**src/rtl/btn_pkg.sv**
```systemverilog
// rtl/btn_pkg.sv - shared event kinds, button state encoding and timing helper
package btn_pkg;

    localparam logic [1:0] EVT_PRESS  = 2'b00;
    localparam logic [1:0] EVT_LONG   = 2'b01;
    localparam logic [1:0] EVT_REPEAT = 2'b10;

    typedef enum logic [1:0] {
        ST_IDLE = 2'b00,
        ST_HELD = 2'b01,
        ST_LONG = 2'b10
    } btn_state_t;

    function automatic int unsigned ms_to_cycles(input int unsigned clk_hz, input int unsigned ms);
        return (clk_hz / 1000) * ms;
    endfunction

endpackage

```
**src/rtl/btn_event_arbiter_if.sv**
```systemverilog
// rtl/btn_event_arbiter_if.sv - shared event channel between the arbiter and its consumer
interface btn_event_arbiter_if #(
    parameter int N_BTN = 4
);
    localparam int BW = (N_BTN > 1) ? $clog2(N_BTN) : 1;

    logic          evt_valid;
    logic          evt_ready;
    logic [BW-1:0] evt_btn;
    logic [1:0]    evt_kind;
    logic          drop_pulse;

    modport master (
        output evt_valid,
        output evt_btn,
        output evt_kind,
        output drop_pulse,
        input  evt_ready
    );

    modport slave (
        input  evt_valid,
        input  evt_btn,
        input  evt_kind,
        input  drop_pulse,
        output evt_ready
    );
endinterface

```
**src/rtl/rr_arbiter.sv**
```systemverilog
// rtl/rr_arbiter.sv - round-robin grant over N requesters; pointer moves only on a taken grant
module rr_arbiter #(
    parameter int N  = 4,
    localparam int IW = $clog2(N)
) (
    input  logic          clk,
    input  logic          rst,
    input  logic [N-1:0]  req,
    input  logic          advance,
    output logic [N-1:0]  grant,
    output logic [IW-1:0] grant_idx
);

    logic [IW-1:0] ptr;
    logic          found;
    logic [IW-1:0] idx;
    int            cand;

    // Search starts at ptr and wraps; the first requester found wins.
    always_comb begin
        grant     = '0;
        grant_idx = '0;
        found     = 1'b0;
        idx       = '0;
        cand      = 0;
        for (int k = 0; k < N; k++) begin
            cand = int'(ptr) + k;
            if (cand >= N) begin
                cand = cand - N;
            end
            idx = IW'(cand);
            if (!found && req[idx]) begin
                found      = 1'b1;
                grant[idx] = 1'b1;
                grant_idx  = idx;
            end
        end
    end

    always_ff @(posedge clk or posedge rst) begin
        if (rst) begin
            ptr <= '0;
        end else if (advance && found) begin
            ptr <= (grant_idx == IW'(N - 1)) ? '0 : grant_idx + IW'(1);
        end
    end

endmodule

```
**src/rtl/btn_event_arbiter.sv**
```systemverilog
// rtl/btn_event_arbiter.sv - per-button PRESS/LONG/REPEAT classifier sharing one event channel
module btn_event_arbiter
    import btn_pkg::*;
#(
    parameter int unsigned N_BTN     = 4,
    parameter int unsigned CLK_HZ    = 50_000_000,
    parameter int unsigned LONG_MS   = 1000,
    parameter int unsigned REPEAT_MS = 200
) (
    input  logic                 clk,
    input  logic                 rst,
    input  logic [N_BTN-1:0]     press_pulse,
    input  logic [N_BTN-1:0]     btn_stable,
    btn_event_arbiter_if.master  evt
);

    localparam int unsigned LONG_CNT = ms_to_cycles(CLK_HZ, LONG_MS);
    localparam int unsigned REP_CNT  = ms_to_cycles(CLK_HZ, REPEAT_MS);
    localparam int HW = $clog2(LONG_CNT + 1);
    localparam int RW = $clog2(REP_CNT + 1);
    localparam int IW = $clog2(N_BTN);

    logic [N_BTN-1:0] pend;
    logic [N_BTN-1:0] drop;
    logic [N_BTN-1:0] arb_grant;
    logic [N_BTN-1:0] take;
    logic [1:0]       pend_kind [N_BTN];
    logic [IW-1:0]    grant_idx;
    logic             load;

    assign load = !evt.evt_valid || evt.evt_ready;
    assign take = arb_grant & {N_BTN{load}};

    for (genvar i = 0; i < N_BTN; i++) begin : g_btn
        btn_state_t    state;
        logic [HW-1:0] hold_cnt;
        logic [RW-1:0] rep_cnt;
        logic          pend_r;
        logic [1:0]    kind_r;
        logic          raise_l;
        logic [1:0]    kind_l;
        logic          hold_hit;
        logic          rep_hit;

        // Hits fire on the cycle whose increment would reach the target count.
        assign hold_hit = (hold_cnt == HW'(LONG_CNT - 1));
        assign rep_hit  = (rep_cnt == RW'(REP_CNT - 1));

        always_comb begin
            raise_l = 1'b0;
            kind_l  = EVT_PRESS;
            case (state)
                ST_IDLE: raise_l = press_pulse[i];
                ST_HELD: begin
                    raise_l = btn_stable[i] && hold_hit;
                    kind_l  = EVT_LONG;
                end
                ST_LONG: begin
                    raise_l = btn_stable[i] && rep_hit;
                    kind_l  = EVT_REPEAT;
                end
                default: raise_l = 1'b0;
            endcase
        end

        always_ff @(posedge clk or posedge rst) begin
            if (rst) begin
                state    <= ST_IDLE;
                hold_cnt <= '0;
                rep_cnt  <= '0;
            end else begin
                case (state)
                    ST_IDLE: begin
                        if (press_pulse[i]) begin
                            state    <= ST_HELD;
                            hold_cnt <= '0;
                        end
                    end
                    ST_HELD: begin
                        if (!btn_stable[i]) begin
                            state <= ST_IDLE;
                        end else begin
                            if (hold_cnt != HW'(LONG_CNT)) begin
                                hold_cnt <= hold_cnt + HW'(1);
                            end
                            if (hold_hit) begin
                                state   <= ST_LONG;
                                rep_cnt <= '0;
                            end
                        end
                    end
                    ST_LONG: begin
                        if (!btn_stable[i]) begin
                            state <= ST_IDLE;
                        end else if (rep_hit) begin
                            rep_cnt <= '0;
                        end else if (rep_cnt != RW'(REP_CNT)) begin
                            rep_cnt <= rep_cnt + RW'(1);
                        end
                    end
                    default: state <= ST_IDLE;
                endcase
            end
        end

        // A stored entry is only replaced when it is leaving through the grant this cycle.
        always_ff @(posedge clk or posedge rst) begin
            if (rst) begin
                pend_r <= 1'b0;
                kind_r <= EVT_PRESS;
            end else if (raise_l && (!pend_r || take[i])) begin
                pend_r <= 1'b1;
                kind_r <= kind_l;
            end else if (take[i]) begin
                pend_r <= 1'b0;
            end
        end

        assign drop[i]      = raise_l && pend_r && !take[i];
        assign pend[i]      = pend_r;
        assign pend_kind[i] = kind_r;
    end

    rr_arbiter #(
        .N (N_BTN)
    ) u_rr_arbiter (
        .clk       (clk),
        .rst       (rst),
        .req       (pend),
        .advance   (load),
        .grant     (arb_grant),
        .grant_idx (grant_idx)
    );

    always_ff @(posedge clk or posedge rst) begin
        if (rst) begin
            evt.evt_valid  <= 1'b0;
            evt.evt_btn    <= '0;
            evt.evt_kind   <= EVT_PRESS;
            evt.drop_pulse <= 1'b0;
        end else begin
            evt.drop_pulse <= |drop;
            if (load) begin
                evt.evt_valid <= |pend;
                if (|pend) begin
                    evt.evt_btn  <= grant_idx;
                    evt.evt_kind <= pend_kind[grant_idx];
                end
            end
        end
    end

endmodule

```
**src/flat_wrapper.sv**
```systemverilog
// flat-port wrapper written by rule: the top's interface ports become plain ports
module btn_event_arbiter_flat import btn_pkg::*;
#(
    parameter int unsigned N_BTN     = 4,
    parameter int unsigned CLK_HZ    = 50_000_000,
    parameter int unsigned LONG_MS   = 1000,
    parameter int unsigned REPEAT_MS = 200
)
  (clk, rst, press_pulse, btn_stable, evt_evt_valid, evt_evt_btn, evt_evt_kind, evt_drop_pulse, evt_evt_ready);
  btn_event_arbiter_if #(.N_BTN(N_BTN)) evt_i ();
  input  logic clk;
  input  logic rst;
  input  logic [N_BTN-1:0] press_pulse;
  input  logic [N_BTN-1:0] btn_stable;
  output wire logic [$bits(evt_i.evt_valid)-1:0] evt_evt_valid;
  output wire logic [$bits(evt_i.evt_btn)-1:0] evt_evt_btn;
  output wire logic [$bits(evt_i.evt_kind)-1:0] evt_evt_kind;
  output wire logic [$bits(evt_i.drop_pulse)-1:0] evt_drop_pulse;
  input wire logic [$bits(evt_i.evt_ready)-1:0] evt_evt_ready;
  assign evt_evt_valid = evt_i.evt_valid;
  assign evt_evt_btn = evt_i.evt_btn;
  assign evt_evt_kind = evt_i.evt_kind;
  assign evt_drop_pulse = evt_i.drop_pulse;
  assign evt_i.evt_ready = evt_evt_ready;
  btn_event_arbiter #(.N_BTN(N_BTN), .CLK_HZ(CLK_HZ), .LONG_MS(LONG_MS), .REPEAT_MS(REPEAT_MS)) u_core (.clk(clk), .rst(rst), .press_pulse(press_pulse), .btn_stable(btn_stable), .evt(evt_i));
endmodule
```
**config.mk**
```make
export PLATFORM = ihp-sg13g2
export DESIGN_NAME = btn_event_arbiter_flat
export DESIGN_NICKNAME = d
export VERILOG_FILES = /design/src/rtl/btn_pkg.sv /design/src/rtl/btn_event_arbiter_if.sv /design/src/rtl/rr_arbiter.sv /design/src/rtl/btn_event_arbiter.sv /design/src/flat_wrapper.sv
export SDC_FILE = /design/constraint.sdc
export NUM_CORES = 1
export LEC_CHECK = 0
export ABC_AREA = 1
export BUFFER_PORTS_ARGS = -buffer_cell sg13g2_buf_2
export CAP_MARGIN = 10
export CORE_ASPECT_RATIO = 0.8
export CORE_MARGIN = 20
export CORE_UTILIZATION = 55
export DETAILED_ROUTE_END_ITERATION = 8
export PLACE_DENSITY = 0.71
export SLEW_MARGIN = 10
export SYNTH_ARGS = -nofsm -noshare
export SYNTH_HDL_FRONTEND = slang
export SYNTH_SLANG_ARGS = --single-unit
```
**constraint.sdc**
```tcl
create_clock -name clk -period 6.3 [get_ports clk]
set_clock_uncertainty 0.05 [all_clocks]
set_input_delay 1.26 -clock clk [delete_from_list [all_inputs] [get_ports clk]]
set_output_delay 1.26 -clock clk [all_outputs]
set_load 0.05 [all_outputs]
```
# Word-level counts from Yosys, hierarchy flattened
# Cells that the tools add are included.
[op_classes]
addsub = 16
magnitude_cmp = 13
eq_ne = 57
muxes = 112
bitwise = 5
n_reduce_logical = 76
[op_table]
columns = ["operator", "n"]
rows = [
  ["$mux W24", 20],
  ["$mux W26", 12],
  ["$pmux W26 S2", 4],
  ["$pmux W24 S2", 4],
  ["$add A26 B1 Y26 const B", 4],
  ["$eq A26 B26 Y1 const B", 4],
  ["$ne A26 B26 Y1 const B", 4],
  ["$add A24 B1 Y24 const B", 4],
  ["$eq A24 B24 Y1 const B", 4],
  ["$ne A24 B24 Y1 const B", 4],
  ["$mux W2", 27],
  ["$ne A2 B2 Y1 const B", 16],
  ["$logic_and A1 B1 Y1", 28],
  ["$pmux W2 S3", 4],
  ["$reduce_bool A2 Y1", 12],
  ["$mux W1", 20],
  ["$reduce_and A5 Y1", 4],
  ["$mux W4", 4],
  ["$ne A2 B1 Y1 const B", 8],
  ["$pmux W2 S2", 4],
  ["$reduce_and A4 Y1", 4],
  ["$ge A3 B3 Y1 const B", 4],
  ["$logic_not A1 Y1", 12],
  ["$lt A2 B3 Y1 const B", 4],
  ["other kinds (22)", 64],
]
[word_totals]
reg_bits = 228
out_inout_bits = 6
word_cells = 304

# Depth between registers and ports, before layout
# Gate-level depths: netlist of the first run.
[depth]
depth_word = 18
mapped_depth = 17

# Cells and area by module
# From an unflattened synthesis of the first run, not the netlist that was laid out.
[unflattened]
hier_cells = 1514
hier_area_um2 = 21837.7
[by_module_without_submodules]
columns = ["mod", "n_inst", "cells_per_inst", "area_each_um2", "seq_area_each_um2"]
rows = [
  ["btn_event_arbiter", 1, 1437, 21021.3, 11071.5],
  ["rr_arbiter", 1, 77, 816.5, 98.0],
]

# Least setup slack after synthesis of the first run
# No wires, ideal clock.
[synth_path]
path_kind = "input to register"
from = "in press_pulse[0]"
to = "reg u_core.g_btn[0].hold_cnt[25]"
setup_time_ps = 118
arrival_time_ps = 2445
slack_ps = 3688
path_stages = 11
path_buffers = 1
path_cell_list = "nand3_1 buf_1 nand2_1 nand4_1 nor3_2 nand3_1 nor3_2 nand2_1 nor2b_1 nand2_1 nor2b_1"
[synth_between]
elab_chain_len = 2
[synth_rtl]
columns = ["element", "line", "text"]
rows = [
  ["from (decl)", "flat_wrapper.sv:13", "input logic [N_BTN-1:0] press_pulse;"],
  ["$ne A2 B2 Y1 (no source line)", "n/a", ""],
  ["$reduce_and A4 Y1 (no source line)", "n/a", ""],
  ["to (signal assigned)", "btn_event_arbiter.sv:84", "hold_cnt <= hold_cnt + HW'(1);"],
  ["to (decl)", "btn_event_arbiter.sv:36", "logic [HW-1:0] hold_cnt;"],
]
# No other way between the ends.
# A chain may end at the register's enable or synchronous reset.

# Final worst setup path of the first run
[layout_path]
from = "in press_pulse[1]"
to = "reg u_core.g_btn[1].hold_cnt[25]"
[layout_between]
elab_chain_len = 2
[layout_rtl]
columns = ["element", "line"]
rows = [
  ["$ne A2 B2 Y1 (no source line)", "n/a"],
  ["$reduce_and A4 Y1 (no source line)", "n/a"],
  ["to (signal assigned)", "btn_event_arbiter.sv:84"],
  ["to (decl)", "btn_event_arbiter.sv:36"],
]
# No other way between the ends.

==> results.sh, run 1 <==
export IMPL_outcome="complete, no violations"
export IMPL_grt_max_degree=9
export IMPL_hold_buffers=0
export IMPL_boundaryPins=17
export IMPL_worst_pin_slew_ns=0.386
export IMPL_yosys_warnings=1
export IMPL_synth_cell_types=30
export IMPL_synth_largest_area_cell="dfrbpq_1"
export IMPL_multiInputGateArea_sq_um=9080
export IMPL_num_nets_final=1657
export IMPL_crit_path_end_kind="flop"
export IMPL_diodes=0
export IMPL_power_frac_clock_pct=31.4
export IMPL_route_detailed_drc=0
export IMPL_syn_inst=1560
export IMPL_register_area_sq_um=11200
export IMPL_startpoint_type="input port"
export IMPL_clk_latency_ns=0.29
export IMPL_synth_avg_cell_area_sq_um=14.1
export IMPL_start_util_pct=56.7
export IMPL_cp_max_fo=8
export IMPL_post_route_period_util_pct=42.6
export IMPL_grt_pass1_wl_mm=58.9
export IMPL_fillers=1990
export IMPL_finalSetupViolations=0
export IMPL_arrival_ns=2.79
export IMPL_synth_nets=1571
export IMPL_drt_first_pass_iters=4
export IMPL_power_switching_mw=0.881
export IMPL_placed_cells=1606
export IMPL_io_buffers=16
export IMPL_vias_per_cell=6.24
export IMPL_area_delta_synth_final_pct=8.82
export IMPL_synth_seq_area_share_pct=50.6
export IMPL_period_needed_ns=2.68
export IMPL_syn_area_sq_um=22100
export IMPL_cts_sinks=228
export IMPL_drv_fanout=0
export IMPL_place_ws_ns=3.35
export IMPL_postCtsSetupRepairBufs=0
export IMPL_finalSetupTns_ns=0
export IMPL_final_area_sq_um=24000
export IMPL_grtUsageTotal_pct=8.08
export IMPL_critPathKind="input port to flop"
export IMPL_r2r_setup_slack_ns=4.17
export IMPL_clk_pin_slew_ns=0.02
export IMPL_irDropWorstVdd_v=0.00673
export IMPL_vias=10300
export IMPL_yosys_top_cells_area="dfrbpq_1 51%, nand2_1 7.0%, nor2_1 6.5%"
export IMPL_min_path_cells=2
export IMPL_chipWidth_um=264
export IMPL_slew_violations=0
export IMPL_fin_util_pct=61.7
export IMPL_r2r_end="u_core.g_btn[3].rep_cnt[4]"
export IMPL_drive_gt1_share_pct=5.89
export IMPL_cts_repair_resized=0
export IMPL_fin_cells=1648
export IMPL_yosys_most_used_dff="dfrbpq_1"
export IMPL_core_sq_um=38900
export IMPL_p_seq_share_pct=54.9
export IMPL_first_global_vias=10400
export IMPL_rsz0062_at_grt="no"
export IMPL_drt_total_wl_mm=35.1
export IMPL_cellPowerDensity_nw_per_um2=168
export IMPL_required_ns=6.41
export IMPL_yosysTopAreaCellShare_pct=50.6
export IMPL_row_count=46
export IMPL_finalHoldViolations=0
export IMPL_nWellTaps=0
export IMPL_cellLeakagePower_nw=1050
export IMPL_rr_startpoint="u_core.g_btn[3].state[1]"
export IMPL_p_int_mw=3.16
export IMPL_min_path_type="flop to flop"
export IMPL_hold_slack_ns=0.237
export IMPL_worst_slack_ns=3.62
export IMPL_die_area_sq_um=57800
export IMPL_drt_iter0_drc=452
export IMPL_endpoint="u_core.g_btn[1].hold_cnt[25]"
export IMPL_slew_headroom_pct=84.6
export IMPL_synth_seq_cells=228
export IMPL_total_power_mw=4.04
export IMPL_cts_made_buffers=38
export IMPL_ff2ff_path_depth=11
export IMPL_root_buffer="buf_8"
export IMPL_p_sw_share_pct=21.8
export IMPL_die_height_um=219
export IMPL_grt_ovfl_total=0
export IMPL_tritoncts="built"
export IMPL_crit_path_start="press_pulse[1]"
export IMPL_hpwl_mm=26.6
export IMPL_clock_fmax_mhz=373
export IMPL_wl_per_cell_um=21.3
export IMPL_gp_congestion=0.458
export IMPL_max_cap_violations=0
export IMPL_place_area_sq_um=22300
export IMPL_cts_path_max_buffers=3
export IMPL_power_combinational_fraction_pct=13.8
export IMPL_antenna_found_initial=0
export IMPL_detail_route_antenna_nets=0
export IMPL_htree_levels=3
==> kinds of logic (layout without fill, tap and decap cells) <==
logic type      after synthesis  count (layout)  synth area share [%]
xor+xnor                      3               3                 0.197
flops                       228             228                  50.6
mux                           1               1                0.0822
buf+inv                     302             390                  8.19
compound gates              215             215                  9.25
simple gates                811             811                  31.6
==> registers in the layout, summed over array words and instances, names as in the netlist <==
signal / count
u_core.g_btn.hold_cnt: 104
u_core.g_btn.rep_cnt: 96
u_core.g_btn.kind_r: 8
u_core.g_btn.state: 8
u_core.g_btn.pend_r: 4
u_core.evt.evt_btn: 2
u_core.evt.evt_kind: 2
u_core.u_rr_arbiter.ptr: 2
u_core.evt.drop_pulse: 1
u_core.evt.evt_valid: 1
==> layout make-up <==
class | instances | share of cell area, %
Clock inverter | 1 | 0.0453
Clock buffer | 41 | 6.93
Multi-Input combinational cell | 1030 | 37.8
Inverter | 267 | 6.09
Sequential cell | 228 | 46.5
Timing Repair Buffer | 81 | 2.57
==> layout by cell type, fill, tap and decap left out <==
cell and instances:
buf_1 65, nor3_2 11, nor4_2 2, nand2_2 11, and3_1 14, and2_1 4
nand3_1 92, nor2_1 198, nand3b_1 9, a21o_1 12, or2_1 2, nor2b_1 26
a221oi_1 4, inv_4 1, buf_16 32, inv_2 5, xnor2_1 3, buf_2 16
nor2_2 10, nor3_1 120, nor4_1 32, nand4_1 48, a22oi_1 14, mux2_1 1
nand2_1 214, a21oi_1 94, buf_8 9, dfrbpq_1 228, inv_1 262, nand2b_1 18
o21ai_1 91
==> power groups by stage <==
stage / clock [mW] / sequential, mW / combinational, mW
floorplan: 0 / 2.24 / 0.428
global placement: 0 / 2.23 / 0.546
detailed placement: 0 / 2.23 / 0.555
CTS: 1.28 / 2.22 / 0.558
global route: 1.34 / 2.23 / 0.634
finish: 1.27 / 2.22 / 0.556
==> synth_stat cells, types with 2 or more instances <==
| cell | number |
|---|---|
| a21o_1 | 12 |
| a22oi_1 | 14 |
| nand4_1 | 48 |
| o21ai_1 | 91 |
| a21oi_1 | 94 |
| nand3_1 | 92 |
| nand2_2 | 11 |
| nor2_1 | 198 |
| a221oi_1 | 4 |
| and3_1 | 14 |
| buf_4 | 2 |
| buf_8 | 4 |
| inv_1 | 262 |
| buf_1 | 23 |
| and2_1 | 4 |
| nand2_1 | 214 |
| nand2b_1 | 18 |
| nor4_1 | 32 |
| nor2_2 | 10 |
| inv_2 | 5 |
| xnor2_1 | 3 |
| nor2b_1 | 26 |
| dfrbpq_1 | 228 |
| nor4_2 | 2 |
| or2_1 | 2 |
| nor3_2 | 11 |
| nor3_1 | 120 |
| buf_2 | 6 |
| nand3b_1 | 9 |
==> critical path: stages <==
cell and delay [ns]:
buf_2 0.05, nand3_1 0.32, inv_1 0.21, nor2_1 0.10, nor2_2 0.16, nand4_1 0.22, nor3_2 0.16, nand3_1 0.15
inv_1 0.05, nor2_1 0.03, nor3_1 0.07
==> metal layers <==
layer / up-vias / global-route usage [%] / routed length, um / share of wire, %
Metal1: 5470 / - / - / -
Metal4: 0 / 0 / 599 / 1.7
Metal2: 4676 / 17.9 / 17300 / 49
Metal5: - / 0 / 0 / 0
Metal3: 135 / 14.7 / 17200 / 49
==> worst min-delay path by stage <==
stage	start	to
floorplan	u_core.g_btn[3].rep_cnt[19]	u_core.g_btn[3].rep_cnt[19]
global placement	u_core.g_btn[2].hold_cnt[7]	u_core.g_btn[2].hold_cnt[7]
detailed placement	u_core.g_btn[2].hold_cnt[7]	u_core.g_btn[2].hold_cnt[7]
CTS	u_core.g_btn[2].hold_cnt[7]	u_core.g_btn[2].hold_cnt[7]
global route	u_core.g_btn[3].rep_cnt[19]	u_core.g_btn[3].rep_cnt[19]
finish	u_core.g_btn[2].hold_cnt[7]	u_core.g_btn[2].hold_cnt[7]
Note: power is estimated with default switching activity, not from simulation.
==> inputs of run 2 (changes only) <==
--- a/config.mk
+++ b/config.mk
@@ -5,14 +5,14 @@
 export SDC_FILE = /design/constraint.sdc
 export NUM_CORES = 1
 export LEC_CHECK = 0
-export ABC_AREA = 1
+export ABC_AREA = 0
 export BUFFER_PORTS_ARGS = -buffer_cell sg13g2_buf_2
 export CAP_MARGIN = 10
 export CORE_ASPECT_RATIO = 0.8
 export CORE_MARGIN = 20
 export CORE_UTILIZATION = 55
 export DETAILED_ROUTE_END_ITERATION = 8
-export PLACE_DENSITY = 0.71
+export PLACE_DENSITY = 0.7
 export SLEW_MARGIN = 10
 export SYNTH_ARGS = -nofsm -noshare
 export SYNTH_HDL_FRONTEND = slang
==> constraint.sdc (replaced) <==
create_clock -name clk -period 2.6 [get_ports clk]
set_clock_uncertainty 0.05 [all_clocks]
set_input_delay 0.52 -clock clk [delete_from_list [all_inputs] [get_ports clk]]
set_output_delay 0.52 -clock clk [all_outputs]
set_load 0.05 [all_outputs]
==> results.sh, run 2 <==
export IMPL_outcome="complete, no violations"
export IMPL_cellLeakagePower_nw=1190
export IMPL_synth_cell_types=36
export IMPL_cp_max_fo=8
export IMPL_row_count=48
export IMPL_io_buffers=16
export IMPL_cellPowerDensity_nw_per_um2=356
export IMPL_die_area_sq_um=61300
export IMPL_min_path_type="flop to flop"
export IMPL_hpwl_mm=26.8
export IMPL_synth_nets=1539
export IMPL_top_usage_layer="Metal2"
export IMPL_regMostFlops="u_core.g_btn.hold_cnt"
export IMPL_metal2_usage_pct=18.2
export IMPL_yosysTopAreaCellShare_pct=47.2
export IMPL_largest_register_ffs=104
export IMPL_cts_made_buffers=38
export IMPL_grt_pass1_wl_mm=60.9
export IMPL_slew_headroom_pct=81.0
export IMPL_root_buffer="buf_8"
export IMPL_hold_buffers=0
export IMPL_antenna_found_initial=0
export IMPL_max_cap_violations=0
export IMPL_die_height_um=225
export IMPL_yosys_most_used_dff="dfrbpq_1"
export IMPL_post_route_period_util_pct=76.3
export IMPL_period_needed_ns=1.98
export IMPL_required_ns=2.73
export IMPL_fillers=2186
export IMPL_postCtsSetupRepairBufs=0
export IMPL_arrival_ns=2.11
export IMPL_first_global_vias=10400
export IMPL_grtUsagemetal4_pct=0
export IMPL_drt_iter0_drc=423
export IMPL_syn_area_sq_um=23700
export IMPL_cts_sinks=228
export IMPL_finalHoldViolations=0
export IMPL_yosys_warnings=1
export IMPL_cts_repair_resized=0
export IMPL_synth_avg_cell_area_sq_um=15.5
export IMPL_critPathKind="flop to flop"
export IMPL_nWellTaps=0
export IMPL_clk_pin_slew_ns=0.03
export IMPL_drt_total_wl_mm=36.6
export IMPL_synth_seq_cells=228
export IMPL_yosys_top_cells_area="dfrbpq_1 47%, o21ai_1 5.9%, nor2_1 5.6%"
export IMPL_rsz0062_at_grt="no"
export IMPL_chipWidth_um=272
export IMPL_drt_first_pass_iters=4
export IMPL_hold_slack_ns=0.250
export IMPL_layout_commonest_cell="dfrbpq_1"
export IMPL_vias=10200
export IMPL_syn_inst=1528
export IMPL_grt_ovfl_total=0
export IMPL_slew_violations=0
export IMPL_irDropWorstVdd_v=0.00667
export IMPL_startpoint_type="flop"
export IMPL_grt_max_degree=9
export IMPL_crit_path_end_kind="flop"
export IMPL_start_util_pct=56.3
export IMPL_diodes=0
export IMPL_clk_latency_ns=0.29
export IMPL_yosysMostFrequentCell="dfrbpq_1"
export IMPL_route_detailed_drc=0
export IMPL_drv_fanout=0
export IMPL_core_sq_um=42000
export IMPL_synth_seq_area_share_pct=47.2
export IMPL_clock_fmax_mhz=504
export IMPL_gp_congestion=0.467
export IMPL_htree_levels=3
export IMPL_fin_util_pct=59.3
export IMPL_detail_route_antenna_nets=0
export IMPL_tritoncts="built"
export IMPL_vias_per_cell=6.65
export IMPL_finalSetupViolations=0
export IMPL_grtUsageTotal_pct=7.83
export IMPL_use_metal3_pct=13.5
export IMPL_synth_common_cells="228 x dfrbpq_1, 181 x nor2_1, 153 x o21ai_1, 120 x nand2_1, 93 x nand3_1"
export IMPL_finalSetupTns_ns=0
export IMPL_cts_path_max_buffers=3
export IMPL_num_nets_final=1545
export IMPL_area_delta_synth_final_pct=5.20
export IMPL_boundaryPins=17
export IMPL_worst_pin_slew_ns=0.475
export IMPL_mostFrequentLayoutCells="228 x dfrbpq_1, 181 x nor2_1, 153 x o21ai_1, 120 x nand2_1, 93 x nand3_1"
export IMPL_synth_largest_area_cell="dfrbpq_1"
export IMPL_reg_top3="u_core.g_btn.hold_cnt (104), u_core.g_btn.rep_cnt (96)"
export IMPL_wl_per_cell_um=23.8
export IMPL_drive_gt1_share_pct=5.21
run 2: changes by cell type in the layout (fill, tap and decap cells not counted), sizes merged, moves of 43 or more:
| cell | change |
|---|---|
| o21ai | +62 |
| nand2 | -104 |
| xnor2 | +43 |
| inv | -206 |
| nor3 | -77 |
| xor2 | +54 |
run 2: metrics by stage:
step | setup WS [ns] | cells | power [mW] | area, sq um
3_3_place_gp | 0.667 | 1494 | 5.77 | 23200
2_1_floorplan | 0.820 | 1528 | 5.64 | 23700
3_5_place_dp | 0.614 | 1494 | 5.78 | 23200
5_1_grt | 0.469 | 1536 | 9.11 | 24900
6_report | 0.617 | 1536 | 8.85 | 24900
4_1_cts | 0.639 | 1536 | 8.88 | 24900
run 2: cells by family (layout without fill, tap and decap cells):
| group | Yosys count | in the layout | synth area share [%] |
|---|---|---|---|
| xor+xnor | 100 | 100 | 6.14 |
| compound gates | 245 | 245 | 9.89 |
| flops | 228 | 228 | 47.2 |
| buf+inv | 191 | 199 | 6.39 |
| simple gates | 750 | 750 | 29.1 |
| mux | 14 | 14 | 1.24 |
run 2: layer usage:
metal   up-vias  wire length [um]
Metal4        0               699
Metal3      165             17400
Metal1     5409                 -
Metal5        -                 0
Metal2     4640             18500
run 2: worst paths after layout:
path                       slack [ns]  cells after the start                    startpoint                            to
min in group asynchronous        0.42                      2                           rst    u_core.g_btn[2].rep_cnt[6]
hold reg to reg                  0.25                      1  u_core.g_btn[1].hold_cnt[24]  u_core.g_btn[1].hold_cnt[24]
max in group asynchronous        1.28                      5                           rst   u_core.g_btn[0].rep_cnt[20]
setup / recovery                 0.62                      8   u_core.g_btn[3].hold_cnt[0]   u_core.g_btn[3].rep_cnt[19]
hold / removal                   0.25                      1  u_core.g_btn[1].hold_cnt[24]  u_core.g_btn[1].hold_cnt[24]
setup reg to reg                 0.62                      8   u_core.g_btn[3].hold_cnt[0]   u_core.g_btn[3].rep_cnt[19]
run 2: area by class of cell:
cell class	instances	area [sq um]	share of cell area (%)
clock buffer	41	1660	6.69
clock inverter	1	10.9	0.0438
inverter	61	337	1.36
multi-input combinational	1109	11000	44.1
sequential	228	11200	44.9
timing repair buffer	96	729	2.93
run 2: report_power, final:
part	internal [mW]	switching (mW)
combinational	0.263	0.411
clock	2.04	1.05
sequential	4.95	0.125
total	7.26	1.59
run 2: worst max-delay path: stages, from the launching register on:
cell	delay, ns
dfrbpq_1	0.25
nand3_1	0.28
or4_1	0.29
nor4_1	0.22
a21oi_1	0.20
buf_1	0.21
nor4_1	0.18
a21o_1	0.12
a21o_1	0.06
==> inputs of run 3 (changes only) <==
--- a/config.mk
+++ b/config.mk
@@ -12,7 +12,7 @@
 export CORE_MARGIN = 20
 export CORE_UTILIZATION = 55
 export DETAILED_ROUTE_END_ITERATION = 8
-export PLACE_DENSITY = 0.7
+export PLACE_DENSITY = 0.73
 export SLEW_MARGIN = 10
 export SYNTH_ARGS = -nofsm -noshare
 export SYNTH_HDL_FRONTEND = slang
==> constraint.sdc (replaced) <==
create_clock -name clk -period 1.66 [get_ports clk]
set_clock_uncertainty 0.05 [all_clocks]
set_input_delay 0.332 -clock clk [delete_from_list [all_inputs] [get_ports clk]]
set_output_delay 0.332 -clock clk [all_outputs]
set_load 0.05 [all_outputs]
==> results.sh, run 3 (same netlist as run 2, synthesis figures left out) <==
export IMPL_outcome="complete, no violations"
export IMPL_reg_top3="u_core.g_btn.hold_cnt (104), u_core.g_btn.rep_cnt (96)"
export IMPL_worst_slack_ns=0.0457
export IMPL_detail_route_antenna_nets=0
export IMPL_die_height_um=225
export IMPL_num_nets_final=1669
export IMPL_clk_pin_slew_ns=0.02
export IMPL_die_area_sq_um=61300
export IMPL_drt_first_pass_iters=4
export IMPL_max_cap_violations=0
export IMPL_diodes=0
export IMPL_required_ns=1.78
export IMPL_cellPowerDensity_nw_per_um2=533
export IMPL_crit_path_end_kind="flop"
export IMPL_hold_buffers=0
export IMPL_first_global_vias=10900
export IMPL_fin_cells=1660
export IMPL_hpwl_mm=28.6
export IMPL_vias_per_cell=6.50
export IMPL_r2r_setup_slack_ns=0.05
export IMPL_mostFrequentLayoutCells="227 x dfrbpq_1, 181 x nor2_1, 167 x buf_1, 153 x o21ai_1, 119 x nand2_1"
export IMPL_regMostFlops="u_core.g_btn.hold_cnt"
export IMPL_final_area_sq_um=26000
export IMPL_clock_fmax_mhz=619
export IMPL_post_route_period_util_pct=97.2
export IMPL_place_ws_ns=-0.0503
export IMPL_placed_cells=1593
export IMPL_finalSetupTns_ns=0
export IMPL_drt_iter0_drc=490
export IMPL_root_buffer="buf_8"
export IMPL_cts_sinks=228
export IMPL_io_buffers=16
export IMPL_critPathKind="flop to flop"
export IMPL_place_area_sq_um=24000
export IMPL_drv_fanout=0
export IMPL_arrival_ns=1.73
export IMPL_r2r_end="u_core.g_btn[0].rep_cnt[14]"
export IMPL_rr_startpoint="u_core.g_btn[0].hold_cnt[2]"
export IMPL_tritoncts="built"
export IMPL_ff2ff_path_depth=9
export IMPL_cellLeakagePower_nw=1140
export IMPL_cts_path_max_buffers=3
export IMPL_route_detailed_drc=0
export IMPL_finalSetupViolations=0
export IMPL_hold_slack_ns=0.183
export IMPL_slew_violations=0
export IMPL_area_delta_synth_final_pct=9.93
export IMPL_wl_per_cell_um=23.0
export IMPL_layout_commonest_cell="dfrbpq_1"
export IMPL_finalHoldViolations=0
export IMPL_boundaryPins=17
export IMPL_grt_pass1_wl_mm=63.1
export IMPL_irDropWorstVdd_v=0.00726
export IMPL_nWellTaps=0
export IMPL_fillers=2144
export IMPL_grtUsageTotal_pct=8.09
export IMPL_cts_made_buffers=38
export IMPL_chipWidth_um=272
export IMPL_row_count=48
export IMPL_clk_latency_ns=0.29
export IMPL_grt_max_degree=9
export IMPL_start_util_pct=56.3
export IMPL_drt_total_wl_mm=38.2
export IMPL_core_sq_um=42000
export IMPL_vias=10800
export IMPL_min_path_type="input port to flop"
export IMPL_largest_register_ffs=104
export IMPL_worst_pin_slew_ns=0.301
export IMPL_period_needed_ns=1.61
export IMPL_htree_levels=3
export IMPL_endpoint="u_core.g_btn[0].rep_cnt[14]"
export IMPL_grt_ovfl_total=0
export IMPL_drive_gt1_share_pct=7.83
export IMPL_gp_congestion=0.459
export IMPL_antenna_found_initial=0
export IMPL_crit_path_start="u_core.g_btn[0].hold_cnt[2]"
export IMPL_cp_max_fo=5
export IMPL_slew_headroom_pct=88.0
export IMPL_startpoint_type="flop"
==> run 3: stage by stage <==
step | power, mW | utilization [%]
after floorplan | 8.84 | -
after global placement | 9.09 | 57.2
after detailed placement | 9.11 | 57.2
after CTS | 13.9 | 61.3
after global routing | 14.3 | 61.9
final | 13.9 | 61.9
==> run 3: critical path, stage by stage (launching register included) <==
cell,delay [ns]
dfrbpq_1,0.23
and3_2,0.18
nand4_1,0.16
nor4_2,0.22
a22oi_1,0.13
buf_2,0.11
buf_1,0.12
nor3_1,0.14
xnor2_1,0.12
nor2_1,0.04
==> run 3: where the power goes <==
| group | switching [mW] | total [mW] | internal (mW) |
|---|---|---|---|
| clock | 1.59 | 4.79 | 3.20 |
| combinational | 0.701 | 1.16 | 0.455 |
| sequential | 0.155 | 7.92 | 7.76 |
==> run 3: per-layer routing <==
layer | share of wire (%) | vias to the layer above | wire [um] | track usage, %
Metal4 | 2.6 | 0 | 991 | 0.0630
Metal2 | 51 | 4911 | 19600 | 18.9
Metal1 | - | 5671 | - | -
Metal3 | 46 | 216 | 17600 | 13.9
Metal5 | 0 | - | 0 | 0
==> run 3: how the worst min path moves through the flow <==
stage | startpoint | to | slack [ns] | cells past startpoint
finish | btn_stable[3] | u_core.g_btn[3].state[1] | 0.18 | 2
global route | btn_stable[3] | u_core.g_btn[3].state[1] | 0.16 | 2
CTS | btn_stable[3] | u_core.g_btn[3].state[1] | 0.16 | 2
detailed placement | u_core.g_btn[3].kind_r[0] | u_core.g_btn[3].kind_r[0] | 0.23 | 2
global placement | u_core.g_btn[3].kind_r[0] | u_core.g_btn[3].kind_r[0] | 0.24 | 2
floorplan | u_core.g_btn[0].kind_r[0] | u_core.g_btn[0].kind_r[0] | 0.21 | 2
==> run 3: layout make-up <==
type	instances	area, sq um	share of cell area [%]
inverter	61	337	1.30
timing repair buffer	220	1740	6.70
multi-input combinational	1109	11100	42.6
clock inverter	1	10.9	0.0419
sequential	228	11200	43.0
clock buffer	41	1660	6.40
==> run 3: repair_timing <==
item                                    in CTS  in global routing
resized for setup                            2                 18
setup buffers                                0                 25
endpoints found under the setup margin      10                 71
pin swaps                                    0                 19
gates cloned                                 0                  0
